--- config.mk ---
export PLATFORM = ihp-sg13g2
export DESIGN_NAME = serial_subtractor4_flat
export DESIGN_NICKNAME = d
export VERILOG_FILES = /design/src/rtl/serial_subtractor4_if.sv /design/src/rtl/serial_subtractor4.sv /design/src/flat_wrapper.sv
export SDC_FILE = /design/constraint.sdc
export NUM_CORES = 1
export LEC_CHECK = 0
export ABC_AREA = 1
export BUFFER_PORTS_ARGS = -buffer_cell sg13g2_buf_2
export CAP_MARGIN = 20
export CORE_MARGIN = 22
export CORE_UTILIZATION = 51
export DETAILED_ROUTE_END_ITERATION = 8
export PLACE_DENSITY = 0.77
export SETUP_SLACK_MARGIN = 0.15
export SKIP_CTS_REPAIR_TIMING = 1
export SLEW_MARGIN = 20
export SYNTH_ARGS = -nofsm -noshare
export SYNTH_HDL_FRONTEND = slang
export SYNTH_SLANG_ARGS = --single-unit
--- constraint.sdc ---
create_clock -name clk -period 1 [get_ports clk]
set_input_delay 0.2 -clock clk [delete_from_list [all_inputs] [get_ports clk]]
set_output_delay 0.2 -clock clk [all_outputs]
set_load 0.1 [all_outputs]
--- src/rtl/serial_subtractor4_if.sv ---
// Operand/result bundle for serial_subtractor4.
// Optional port ovf exists only when SERIAL_SUBTRACTOR4_OVF_EN is defined.
interface serial_subtractor4_if;
  logic start;
  logic a0, a1, a2, a3;
  logic b0, b1, b2, b3;
  logic bin;
  logic d0, d1, d2, d3;
  logic bout;
  logic busy;
  logic done;
`ifdef SERIAL_SUBTRACTOR4_OVF_EN
  logic ovf;

  modport master (
    output start, a0, a1, a2, a3, b0, b1, b2, b3, bin,
    input  d0, d1, d2, d3, bout, busy, done, ovf
  );

  modport slave (
    input  start, a0, a1, a2, a3, b0, b1, b2, b3, bin,
    output d0, d1, d2, d3, bout, busy, done, ovf
  );
`else
  modport master (
    output start, a0, a1, a2, a3, b0, b1, b2, b3, bin,
    input  d0, d1, d2, d3, bout, busy, done
  );

  modport slave (
    input  start, a0, a1, a2, a3, b0, b1, b2, b3, bin,
    output d0, d1, d2, d3, bout, busy, done
  );
`endif
endinterface

--- src/rtl/serial_subtractor4.sv ---
// 4-bit bit-serial subtractor: {bout,D} = A - B - bin, one bit per cycle, LSB first.
// Define SERIAL_SUBTRACTOR4_OVF_EN to add the registered signed-overflow flag ovf.
//
// state | meaning
// IDLE  | waiting for start; outputs hold the last result
// SHIFT | processing bit cnt_q of the latched operands
// DONE  | result valid on outputs, done pulses for this one cycle
module serial_subtractor4 (
  input logic             clk,
  input logic             rst,
  serial_subtractor4_if.slave sif
);

  typedef enum logic [1:0] {
    IDLE  = 2'd0,
    SHIFT = 2'd1,
    DONE  = 2'd2
  } state_t;

  state_t     state_q, state_d;
  logic [1:0] cnt_q;
  logic [3:0] a_q, b_q;
  logic [3:0] wd_q;
  logic       br_q;
  logic [3:0] d_q;
  logic       bout_q;
  logic       a_k, b_k, d_k, br_k;
  logic       last_bit;

  // Current bit slice of the latched operands and its full-subtractor result.
  assign a_k      = a_q[cnt_q];
  assign b_k      = b_q[cnt_q];
  assign d_k      = a_k ^ b_k ^ br_q;
  assign br_k     = (~a_k & b_k) | (~(a_k ^ b_k) & br_q);
  assign last_bit = (cnt_q == 2'd3);

  // State register.
  always_ff @(posedge clk) begin
    if (rst) state_q <= IDLE;
    else     state_q <= state_d;
  end

  // Next-state decode; start is only looked at in IDLE so nothing queues.
  always_comb begin
    state_d = state_q;
    case (state_q)
      IDLE:    if (sif.start) state_d = SHIFT;
      SHIFT:   if (last_bit)  state_d = DONE;
      DONE:    state_d = IDLE;
      default: state_d = IDLE;
    endcase
  end

  // Status outputs decoded straight from the state.
  always_comb begin
    sif.busy = 1'b0;
    sif.done = 1'b0;
    case (state_q)
      SHIFT:   sif.busy = 1'b1;
      DONE:    sif.done = 1'b1;
      default: ;
    endcase
  end

  // Datapath: latch on start, shift into a working register, and only copy
  // to the output registers on the final bit so D/bout hold the previous
  // result for the whole of SHIFT.
  always_ff @(posedge clk) begin
    if (rst) begin
      cnt_q  <= 2'd0;
      a_q    <= 4'd0;
      b_q    <= 4'd0;
      wd_q   <= 4'd0;
      br_q   <= 1'b0;
      d_q    <= 4'd0;
      bout_q <= 1'b0;
    end else begin
      case (state_q)
        IDLE: begin
          if (sif.start) begin
            a_q   <= {sif.a3, sif.a2, sif.a1, sif.a0};
            b_q   <= {sif.b3, sif.b2, sif.b1, sif.b0};
            br_q  <= sif.bin;
            cnt_q <= 2'd0;
          end
        end
        SHIFT: begin
          wd_q[cnt_q] <= d_k;
          br_q        <= br_k;
          cnt_q       <= cnt_q + 2'd1;
          if (last_bit) begin
            d_q    <= {d_k, wd_q[2:0]};
            bout_q <= br_k;
          end
        end
        default: ;
      endcase
    end
  end

  assign sif.d0   = d_q[0];
  assign sif.d1   = d_q[1];
  assign sif.d2   = d_q[2];
  assign sif.d3   = d_q[3];
  assign sif.bout = bout_q;

`ifdef SERIAL_SUBTRACTOR4_OVF_EN
  logic ovf_q;

  // Signed overflow: operand signs differ and the result sign differs from A.
  always_ff @(posedge clk) begin
    if (rst)
      ovf_q <= 1'b0;
    else if (state_q == SHIFT && last_bit)
      ovf_q <= (a_q[3] ^ b_q[3]) & (a_q[3] ^ d_k);
  end

  assign sif.ovf = ovf_q;
`endif

endmodule

--- src/flat_wrapper.sv ---
// flat-port wrapper written by rule: the top's interface ports become plain ports
module serial_subtractor4_flat 
  (clk, rst, sif_start, sif_a0, sif_a1, sif_a2, sif_a3, sif_b0, sif_b1, sif_b2, sif_b3, sif_bin, sif_d0, sif_d1, sif_d2, sif_d3, sif_bout, sif_busy, sif_done);
  serial_subtractor4_if sif_i ();
  input logic clk;
  input logic rst;
  input wire logic [$bits(sif_i.start)-1:0] sif_start;
  input wire logic [$bits(sif_i.a0)-1:0] sif_a0;
  input wire logic [$bits(sif_i.a1)-1:0] sif_a1;
  input wire logic [$bits(sif_i.a2)-1:0] sif_a2;
  input wire logic [$bits(sif_i.a3)-1:0] sif_a3;
  input wire logic [$bits(sif_i.b0)-1:0] sif_b0;
  input wire logic [$bits(sif_i.b1)-1:0] sif_b1;
  input wire logic [$bits(sif_i.b2)-1:0] sif_b2;
  input wire logic [$bits(sif_i.b3)-1:0] sif_b3;
  input wire logic [$bits(sif_i.bin)-1:0] sif_bin;
  output wire logic [$bits(sif_i.d0)-1:0] sif_d0;
  output wire logic [$bits(sif_i.d1)-1:0] sif_d1;
  output wire logic [$bits(sif_i.d2)-1:0] sif_d2;
  output wire logic [$bits(sif_i.d3)-1:0] sif_d3;
  output wire logic [$bits(sif_i.bout)-1:0] sif_bout;
  output wire logic [$bits(sif_i.busy)-1:0] sif_busy;
  output wire logic [$bits(sif_i.done)-1:0] sif_done;
  assign sif_i.start = sif_start;
  assign sif_i.a0 = sif_a0;
  assign sif_i.a1 = sif_a1;
  assign sif_i.a2 = sif_a2;
  assign sif_i.a3 = sif_a3;
  assign sif_i.b0 = sif_b0;
  assign sif_i.b1 = sif_b1;
  assign sif_i.b2 = sif_b2;
  assign sif_i.b3 = sif_b3;
  assign sif_i.bin = sif_bin;
  assign sif_d0 = sif_i.d0;
  assign sif_d1 = sif_i.d1;
  assign sif_d2 = sif_i.d2;
  assign sif_d3 = sif_i.d3;
  assign sif_bout = sif_i.bout;
  assign sif_busy = sif_i.busy;
  assign sif_done = sif_i.done;
  serial_subtractor4 u_core (.clk(clk), .rst(rst), .sif(sif_i));
endmodule
==> flow_summary_export.csv, run 1 <==
group,metric,value,unit
timing,rsz0062_at_grt,"true",
power,vdd_ir_drop_max,0.00468,V
floorplanning,die_y,109,µm
yosys,synth_comb_area_leader,"simple AND/OR/NAND/NOR gates",
global_route,grt_first_pass_wirelength,5720,µm
timing,fmax,1.02,GHz
routing,ant_nets,0,
cells_and_area,multi_input_area,880,µm²
timing,skew,8.64,ps
cts,clkLatencyLatePin,200,ps
cts,cts_max_path_buffers,2,
routing,vias,978,
cells_and_area,layout.nets,215,
setup_path,worstSetupPathType,"register to register",
place,pre_cts_ws,-25.3,ps
timing,period_minus_slack,983,ps
routing,viasPerCell,4.79,
power,powerDensity,639,nW/µm²
routing,drt-total-wl,3800,µm
global_route,metal3_usage,6.71,%
floorplanning,die_x,109,µm
global_route,grt_pass1_vias,974,
yosys,yosys_warnings,1,
timing,period_share,98.3,%
yosys,yosysSeqAreaShare,48.1,%
cts,root_buffer,"buf_2",
timing,timing.hold.ws,144,ps
floorplanning,dieArea,11800,µm²
yosys,ys_top_cells_by_area,"dfrbpq_1 (48%), a21oi_1 (8.9%), o21ai_1 (5.9%), inv_1 (5.1%), nand2_2 (5.1%)",
cts,cts.sinks,21,
global_route,top_usage_layer,"Metal2",
power,p_leak,88.0,nW
cells_and_area,nFillCells,203,
routing,wl_per_cell,18.6,µm
yosys,yosys-mux-area-fraction,0,%
yosys,syn_avg_cell_area,15.0,µm²
setup_path,arrival,1070,ps
yosys,synth_top_area_cell,"dfrbpq_1",
routing,drt_iter0_drc,41,
setup_path,crit_path_end_kind,"register",
min_path,hold_path_class,"input pin to register",
timing,drv_fanout,0,
floorplanning,rows,16,
yosys,synth_cells,143,
yosys,synth_xor_area_share,0,%
setup_path,cp_common_cell,"nand2_2",
cells_and_area,fin_area,2730,µm²
yosys,synthesis.area,2140,µm²
yosys,synth-compound-area-share,15.5,%
timing,slew_viol_final,0,
floorplanning,core_area,3890,µm²
floorplanning,num_io_pins,19,
cells_and_area,areaGrowthSynthToFinish,27.4,%
setup_path,crit_buf_inv,1,
timing,hold_viol,0,
outcome,status,"finished, final reports clean",
place,place_area,2470,µm²
setup_path,cp.required,1090,ps
setup_path,startpoint_type,"register",
timing,slew_headroom,92.8,%
setup_path,crit_chain,"inv_8 > nor2_2 > nand2b_2 > nand2_2 > nand2_2 > nand2_2 > nand2_2 > nand2_2 > nor2b_1 > nor2b_1",
cells_and_area,diodes,0,
global_route,metal4_usage,0,%
yosys,synth_simple_gate_area_share,23.7,%
cts,clk_pin_slew,60,ps
yosys,netlist.area_leader.share,48.1,%
cells_and_area,seqCellArea,1030,µm²
cts,tritoncts,"done",
global_route,grt-ovfl-total,0,
setup_path,critPathMaxStageDelay,270,ps
yosys,post_synth_num_cell_types,23,
routing,drt_pass1_iterations,2,
timing,fin_ws,16.8,ps
global_route,antenna_found_initial,0,
global_route,grt_usage,4.46,%
setup_path,path_delay_family,"simple AND/OR/NAND/NOR gates",
run,maxCapViolations,0,
cts,numCtsBuffers,5,
cells_and_area,drive_gt1_share,34.8,%
routing,drc,0,
timing,worst_slew_pin_slew,181,ps
cts,htreeDepth,2,
yosys,synth_seq_cells,21,
setup_path,critPathSlowestCell,"dfrbpq_2",
global_route,grt_max_degree,9,
floorplanning,start_util,55.0,%
place,portBuffers,18,
setup_path,critPathMaxFanout,7,
timing,finalSetupViolCount,0,
yosys,yosys_most_used_dff,"dfrbpq_1",
floorplanning,taps,0,
place,dpl.hpwl,3000,µm
place,routabilityCongestion,0.508,
global_route,metal2_usage,11.8,%
==> registers in the layout, indices dropped and copies added, names as in the netlist <==
| name | cells |
|---|---|
| u_core.sif.bout | 1 |
| u_core.d_q | 4 |
| u_core.a_q | 4 |
| u_core.b_q | 4 |
| u_core.wd_q | 3 |
| u_core.state_q | 2 |
| u_core.cnt_q | 2 |
| u_core.br_q | 1 |
==> per-layer routing <==
metal,vias to the layer above,wire length (µm)
Metal5,-,0
Metal4,0,53
Metal3,6,1540
Metal2,404,2210
Metal1,568,-
==> per-stage QoR <==
step | power (W) | util [%] | setup TNS (ps) | std cells
3_3_place_gp | 0.00142 | 63.4 | 0 | 187
3_5_place_dp | 0.00143 | 63.4 | -88.4 | 187
5_1_grt | 0.00181 | 70.1 | -308 | 204
2_1_floorplan | 0.00138 | - | -1250 | 163
6_report | 0.00174 | 70.1 | 0 | 204
4_1_cts | 0.00171 | 65.0 | -180 | 195
==> placed cells by master (no fill, tap or decap), types with 3 or more instances in the layout <==
cell type,instances
inv_1,22
a21oi_1,21
tiehi,21
buf_2,19
dfrbpq_1,18
nor2_2,14
o21ai_1,14
buf_1,13
nand2_2,11
nor2b_1,8
nand3_1,6
buf_4,6
nand2_1,5
buf_8,5
inv_2,4
nor2_1,4
dfrbpq_2,3
==> worst register-to-register path, delay by kind of cell (launching register included) <==
kind	cells	stage delay, ps
and+or+nand+nor	9	570
DFF	1	270
buffers and inverters	1	50
==> layout make-up <==
type                            instances  area share, %
Clock buffer                            5           1.66
Clock inverter                          3          0.599
Inverter                               26           6.32
Multi-Input combinational cell         90           32.3
Sequential cell                        21           37.9
Tie cell                               21           5.59
Timing Repair Buffer                   38           15.6
==> kinds of logic (layout without fill, tap and decap cells) <==
family,count (synthesis),after routing
AOI/OAI and AO/OA,36,36
buffers and inverters,31,72
DFF,21,21
other,1,21
and+or+nand+nor,54,54
==> where the power goes <==
part	internal (W)	switching, W
registers	0.00118	0.0000210
clock network	0.000109	0.000185
logic	0.000101	0.000145
==> cells in the mapped netlist (2+ instances only) <==
cell	number
nand2b_2	2
nand2_2	10
nand3_1	6
nand2_1	6
inv_4	2
inv_2	3
nor2_2	7
buf_2	2
nor2_1	11
o21ai_1	14
dfrbpq_1	21
inv_1	20
nor2b_1	9
a21oi_1	21
==> final timing paths <==
path | start | endpoint | cells after the start | slack, ps
setup / recovery | u_core.cnt_q[0]$_SDFFE_PP0P_ | u_core.wd_q[1]$_SDFFE_PP0P_ | 10 | 20
hold / removal | rst | u_core.cnt_q[1]$_SDFFE_PP0P_ | 2 | 140
setup reg to reg | u_core.cnt_q[0]$_SDFFE_PP0P_ | u_core.wd_q[1]$_SDFFE_PP0P_ | 10 | 20
hold reg to reg | u_core.wd_q[0]$_SDFFE_PP0P_ | u_core.d_q[0]$_SDFFE_PP0P_ | 2 | 300
Note: power is estimated with default switching activity, not from simulation.
==> run 2, diff against run 1 <==
--- a/config.mk
+++ b/config.mk
@@ -11,7 +11,7 @@
 export CORE_MARGIN = 22
 export CORE_UTILIZATION = 51
 export DETAILED_ROUTE_END_ITERATION = 8
-export PLACE_DENSITY = 0.77
+export PLACE_DENSITY = 0.81
 export SETUP_SLACK_MARGIN = 0.15
 export SKIP_CTS_REPAIR_TIMING = 1
 export SLEW_MARGIN = 20
==> run 2 against run 1 <==
  * Global-route usage increased by 0.22 points
  * Combinational power is 4% lower
  * Final area shrank 1.2%
  * Sequential cell count stayed put
  * Register-to-register slack barely moved
  * Total power is 0.36% lower
  * Non-clock buffer count shrank 3
  * Cell count is 1.5% lower
==> flow_summary_export.csv, run 2 (synthesis results as in run 1) <==
group,metric,value,unit
cts,htreeDepth,2,
cells_and_area,final_cell_mix,"inv_1 (21), tiehi (21), a21oi_1 (20), buf_2 (20), dfrbpq_1 (17)",
floorplanning,die_y,109,µm
routing,drt_iter0_drc,70,
routing,drt-total-wl,3900,µm
power,pwr-share-comb,13.7,%
floorplanning,core_area,3890,µm²
global_route,antenna_found_initial,0,
timing,fin_ws,7.53,ps
floorplanning,dieArea,11800,µm²
setup_path,crit_path_end_kind,"register",
setup_path,startpoint_type,"register",
timing,timing.hold.ws,199,ps
floorplanning,taps,0,
cells_and_area,diodes,0,
place,dp.cells,187,
cells_and_area,post-route-util,69.3,%
power,p_int,0.00139,W
routing,wl_metal3,1490,µm
place,routabilityCongestion,0.515,
outcome,status,"finished, final reports clean",
cells_and_area,layout.nets,212,
timing,slew_headroom,91.5,%
timing,slew_viol_final,0,
timing,final.setup.tns,0,ps
run,maxCapViolations,0,
power,p_seq_share,69.3,%
cts,numCtsBuffers,5,
routing,wl_metal4,163,µm
routing,drt-metal2-wl,2240,µm
power,p_leak,90.0,nW
floorplanning,rows,16,
routing,drt_pass1_iterations,4,
setup_path,cp.required,1080,ps
setup_path,critPathMaxStageDelay,280,ps
timing,drv_fanout,0,
routing,viasPerCell,4.96,
power,powerDensity,644,nW/µm²
setup_path,critPathMaxFanout,7,
timing,finalSetupViolCount,0,
power,switching_share,20.2,%
timing,skew,11.9,ps
setup_path,cp_common_cell,"nand2_2",
global_route,grt_pass1_vias,997,
timing,fmax,1.01,GHz
cts,cts.sinks,21,
place,dpl.hpwl,3030,µm
power,vdd_ir_drop_max,0.00854,V
cells_and_area,areaGrowthSynthToFinish,25.8,%
place,pre_cts_ws,-22.1,ps
cells_and_area,drive_gt1_share,34.8,%
power,p_switching,0.000351,W
setup_path,crit_chain,"inv_8 > nand3_1 > nand2_2 > inv_2 > nand2_2 > nand2_2 > nand2_2 > nand2_2 > nand2_2 > nor2b_1 > nor2b_1",
timing,hold_viol,0,
cells_and_area,top_regs,"u_core.a_q: 4 flops, u_core.b_q: 4 flops, u_core.d_q: 4 flops",
routing,vias,996,
global_route,grt_max_degree,9,
global_route,grt-ovfl-total,0,
setup_path,arrival,1080,ps
cells_and_area,final_cells,201,
floorplanning,start_util,55.0,%
floorplanning,die_x,109,µm
routing,drc,0,
cts,clkLatencyLatePin,200,ps
setup_path,worstSetupPathType,"register to register",
timing,worst_slew_pin_slew,214,ps
setup_path,critPathSlowestCell,"dfrbpq_2",
cts,tritoncts,"done",
global_route,grt_usage,4.69,%
cts,root_buffer,"buf_2",
timing,period_minus_slack,992,ps
cts,clk_pin_slew,70,ps
routing,ant_nets,0,
timing,rsz0062_at_grt,"true",
power,p_clk_share,17.1,%
place,portBuffers,18,
min_path,hold_path_class,"input pin to register",
routing,wl_per_cell,19.4,µm
timing,period_share,99.2,%
cts,cts_max_path_buffers,2,
cells_and_area,nFillCells,197,
global_route,grt_first_pass_wirelength,6150,µm
floorplanning,num_io_pins,19,
==> run 2: cell type report <==
cell class	instances	area, µm²	share of cell area (%)
Inverter	26	178	6.60
Multi-Input combinational cell	90	875	32.5
Clock buffer	5	45.4	1.68
Tie cell	21	152	5.66
Timing Repair Buffer	35	392	14.5
Clock inverter	3	16.3	0.606
Sequential cell	21	1040	38.5
==> run 2: worst max-delay path, delay by kind of cell (launching register included) <==
family,cells,cell delay (ps)
simple gates,9,510
flops,1,280
buf+inv,2,90
==> run 2: routing by layer <==
| layer | track usage, % | vias to the layer above | part of all wire (%) |
|---|---|---|---|
| Metal1 | - | 558 | - |
| Metal2 | 13.0 | 406 | 57 |
| Metal3 | 6.60 | 32 | 38 |
| Metal4 | 0 | 0 | 4.2 |
| Metal5 | 0 | - | 0 |
==> run 2: power groups by stage <==
stage	logic, W	registers [W]	clock network, W
after global placement	0.000199	0.00122	0
after global routing	0.000264	0.00120	0.000338
after detailed placement	0.000210	0.00122	0
after CTS	0.000211	0.00120	0.000301
final	0.000237	0.00120	0.000296
after floorplan	0.000161	0.00122	0
==> run 2: final timing paths <==
check	from	end	slack [ps]	cells after the start
setup / recovery	u_core.cnt_q[0]$_SDFFE_PP0P_	u_core.wd_q[0]$_SDFFE_PP0P_	8	11
hold / removal	sif_a3	u_core.a_q[3]$_SDFFE_PP0P_	200	3
setup reg to reg	u_core.cnt_q[0]$_SDFFE_PP0P_	u_core.wd_q[0]$_SDFFE_PP0P_	8	11
hold reg to reg	u_core.wd_q[0]$_SDFFE_PP0P_	u_core.d_q[0]$_SDFFE_PP0P_	300	2
==> run 2: stage by stage <==
| step | area (µm²) | total power [W] |
|---|---|---|
| global route | 2690 | 0.00181 |
| finish | 2690 | 0.00174 |
| floorplan | 2290 | 0.00138 |
| global placement | 2470 | 0.00142 |
| detailed placement | 2470 | 0.00143 |
| CTS | 2530 | 0.00171 |
==> run 3, diff against run 2 <==
--- a/config.mk
+++ b/config.mk
@@ -5,13 +5,12 @@
 export SDC_FILE = /design/constraint.sdc
 export NUM_CORES = 1
 export LEC_CHECK = 0
-export ABC_AREA = 1
+export ABC_AREA = 0
 export BUFFER_PORTS_ARGS = -buffer_cell sg13g2_buf_2
 export CAP_MARGIN = 20
-export CORE_MARGIN = 22
 export CORE_UTILIZATION = 51
 export DETAILED_ROUTE_END_ITERATION = 8
-export PLACE_DENSITY = 0.81
+export PLACE_DENSITY = 0.8
 export SETUP_SLACK_MARGIN = 0.15
 export SKIP_CTS_REPAIR_TIMING = 1
 export SLEW_MARGIN = 20
==> run 3 against run 2 <==
  * The flow now finishes with violations (setup timing)
  * Maximum frequency is 1.4% lower
  * Count of clock-buffer cells in the layout stayed put
  * Final area is 4.6% higher
  * Combinational power is 9.3% lower
  * Total power is 2.2% lower
==> flow_summary_export.csv, run 3 <==
group,metric,value,unit
outcome,status,"finished, violations left",
setup_path,path_delay_family,"simple AND/OR/NAND/NOR gates",
floorplanning,num_io_pins,19,
setup_path,timing.rr.end,"u_core.d_q[3]$_SDFFE_PP0P_",
yosys,netlist.area_leader.share,46.3,%
routing,drt_pass1_iterations,4,
timing,rsz0062_at_grt,"true",
yosys,yosys_most_used_dff,"dfrbpq_1",
routing,drt_iter0_drc,69,
routing,drc,0,
cts,clk_pin_slew,70,ps
place,portBuffers,18,
setup_path,critPathMaxStageDelay,250,ps
floorplanning,die_y,101,µm
routing,vias,1106,
yosys,yosys_warnings,1,
timing,fmax,0.993,GHz
routing,drt-total-wl,4080,µm
power,switching_share,18.9,%
setup_path,crit_end,"u_core.d_q[3]$_SDFFE_PP0P_",
setup_path,crit_path_end_kind,"register",
yosys,synthesis.area,2220,µm²
cells_and_area,diodes,0,
timing,drv_fanout,0,
setup_path,critPathMaxFanout,8,
timing,final.setup.tns,-6.88,ps
setup_path,arrival,1090,ps
global_route,grt_first_pass_wirelength,6500,µm
power,p_int,0.00138,W
timing,fin_ws,-6.88,ps
place,dpl.hpwl,2970,µm
timing,skew,5.37,ps
outcome,failed_checks,"setup timing",
yosys,yosys.cell_count.top_type,"dfrbpq_1",
setup_path,critPathLaunch,"u_core.cnt_q[0]$_SDFFE_PP0P_",
floorplanning,dieArea,10200,µm²
global_route,grt_pass1_vias,1090,
yosys,synth_top_area_cell,"dfrbpq_1",
cells_and_area,drive_gt1_share,30.6,%
cells_and_area,final_cell_mix,"tiehi (21), buf_2 (18), dfrbpq_1 (18)",
yosys,synth_top_cells_by_count,"dfrbpq_1 (21), nand2_1 (19), o21ai_1 (17)",
yosys,post_synth_num_cell_types,26,
routing,ant_nets,0,
power,p_switching,0.000320,W
cts,numCtsBuffers,5,
global_route,grt-ovfl-total,0,
run,maxCapViolations,0,
routing,wl_per_cell,21.1,µm
cells_and_area,nFillCells,196,
routing,viasPerCell,5.73,
yosys,synth-compound-area-share,14.0,%
yosys,synth_cells,133,
power,p_leak,105,nW
timing,finalSetupViolCount,1,
timing,worst_slew_pin_slew,242,ps
timing,slew_headroom,90.3,%
setup_path,crit_chain,"buf_4 > and2_2 > nand3_1 > or4_1 > nand3_1",
yosys,synth_seq_cells,21,
cts,htreeDepth,2,
power,powerDensity,602,nW/µm²
cts,clkLatencyLatePin,200,ps
timing,hold_viol,0,
yosys,synth_xor_area_share,0,%
power,p_seq_share,69.9,%
global_route,grt_usage,5.76,%
cells_and_area,post-route-util,67.2,%
setup_path,cp.depth,5,
yosys,synth_simple_gate_area_share,24.6,%
setup_path,critPathSlowestCell,"dfrbpq_2",
cts,root_buffer,"buf_2",
power,vdd_ir_drop_max,0.00664,V
floorplanning,rows,17,
cells_and_area,layout.nets,204,
yosys,synth_comb_area_leader,"simple AND/OR/NAND/NOR gates",
yosys,syn_avg_cell_area,16.7,µm²
cts,tritoncts,"done",
place,routabilityCongestion,0.486,
timing,period_share,101,%
yosys,yosysSeqAreaShare,46.3,%
place,place_area,2530,µm²
setup_path,cp_common_cell,"nand3_1",
global_route,antenna_found_initial,0,
cells_and_area,top_regs,"u_core.a_q: 4 flops, u_core.b_q: 4 flops, u_core.d_q: 4 flops",
setup_path,reg2reg_depth,5,
cts,cts.sinks,21,
cts,cts_max_path_buffers,2,
setup_path,worstSetupPathType,"register to register",
cells_and_area,fin_area,2820,µm²
floorplanning,start_util,52.9,%
timing,period_minus_slack,1010,ps
yosys,ys_top_cells_by_area,"dfrbpq_1 (46%), o21ai_1 (6.9%), nand2_1 (6.2%), a21oi_1 (5.3%), nand3_1 (4.9%)",
setup_path,worst-r2r-setup-slack,-7,ps
setup_path,startpoint_type,"register",
setup_path,crit_buf_inv,1,
yosys,yosys-mux-area-fraction,6.94,%
floorplanning,core_area,4190,µm²
setup_path,regToRegStartpoint,"u_core.cnt_q[0]$_SDFFE_PP0P_",
power,p_clk_share,17.4,%
floorplanning,die_x,101,µm
cells_and_area,areaGrowthSynthToFinish,27.0,%
cells_and_area,final_common_cell,"tiehi",
min_path,hold_path_class,"input pin to register",
timing,slew_viol_final,0,
global_route,grt_max_degree,9,
floorplanning,taps,0,
power,p_total,0.00170,W
setup_path,cp.required,1080,ps
power,pwr-share-comb,12.6,%
run 3: cell types whose count changed after synthesis, sizes merged, moves of 3 or more:
cell   change
and4       +4
and2       +5
nor2b      -4
a21oi      -9
nor2      -12
nand3      +6
or4        +4
mux2       +4
inv       -22
nand2      +3
o21ai      +3
run 3: layer usage:
layer   vias up  part of all wire (%)  routed length (µm)  GRT usage [%]
Metal4        0                   4.8                 195              0
Metal3       34                    40                1650           8.26
Metal2      490                    55                2240           15.8
Metal5        -                     0                   0              0
Metal1      582                     -                   -              -
run 3: worst min-delay path by stage:
stage	depth (start not counted)	startpoint	slack (ps)	to
floorplan	1	rst	250	u_core.a_q[2]$_SDFFE_PP0P_
CTS	3	sif_a1	150	u_core.a_q[1]$_SDFFE_PP0P_
finish	3	sif_a1	170	u_core.a_q[1]$_SDFFE_PP0P_
global placement	2	u_core.d_q[1]$_SDFFE_PP0P_	290	u_core.d_q[1]$_SDFFE_PP0P_
global route	3	sif_b0	140	u_core.b_q[0]$_SDFFE_PP0P_
detailed placement	2	u_core.d_q[1]$_SDFFE_PP0P_	290	u_core.d_q[1]$_SDFFE_PP0P_
run 3: cells by family (layout without fill, tap and decap cells):
| group | Yosys count | in the layout |
|---|---|---|
| buffers and inverters | 12 | 52 |
| AND/OR/NAND/NOR | 60 | 60 |
| flip-flops | 21 | 21 |
| other | 1 | 21 |
| AO/OA/AOI/OAI | 33 | 33 |
| multiplexers | 6 | 6 |
run 3: worst reg2reg max path, delay by kind of cell, from the launching register on:
kind | cells | stage delay [ps]
simple gates | 4 | 520
flops | 1 | 250
buf+inv | 1 | 140
run 3: layout make-up:
cell class / count / area [µm²] / share of cell area, %
timing repair buffer: 40 / 446 / 15.8
sequential: 21 / 1030 / 36.7
clock inverter: 3 / 16.3 / 0.579
tie: 21 / 152 / 5.41
multi-input combinational: 99 / 1100 / 39.1
clock buffer: 5 / 45.4 / 1.61
inverter: 4 / 21.8 / 0.772
run 3: power by group through the flow:
stage                     sequential [W]  clock (W)  combinational (W)
final                            0.00119   0.000296           0.000215
after global routing             0.00119   0.000348           0.000235
after CTS                        0.00119   0.000312           0.000177
after detailed placement         0.00121          0           0.000176
after global placement           0.00121          0           0.000171
after floorplan                  0.00120          0           0.000142
run 3: per-stage QoR:
step,cells,hold WS (ps),setup WS [ps]
2_1_floorplan,153,253,52.2
3_3_place_gp,177,287,53.3
3_5_place_dp,177,294,-13.3
4_1_cts,185,154,-71.1
5_1_grt,193,141,-68.5
6_report,193,166,-6.88
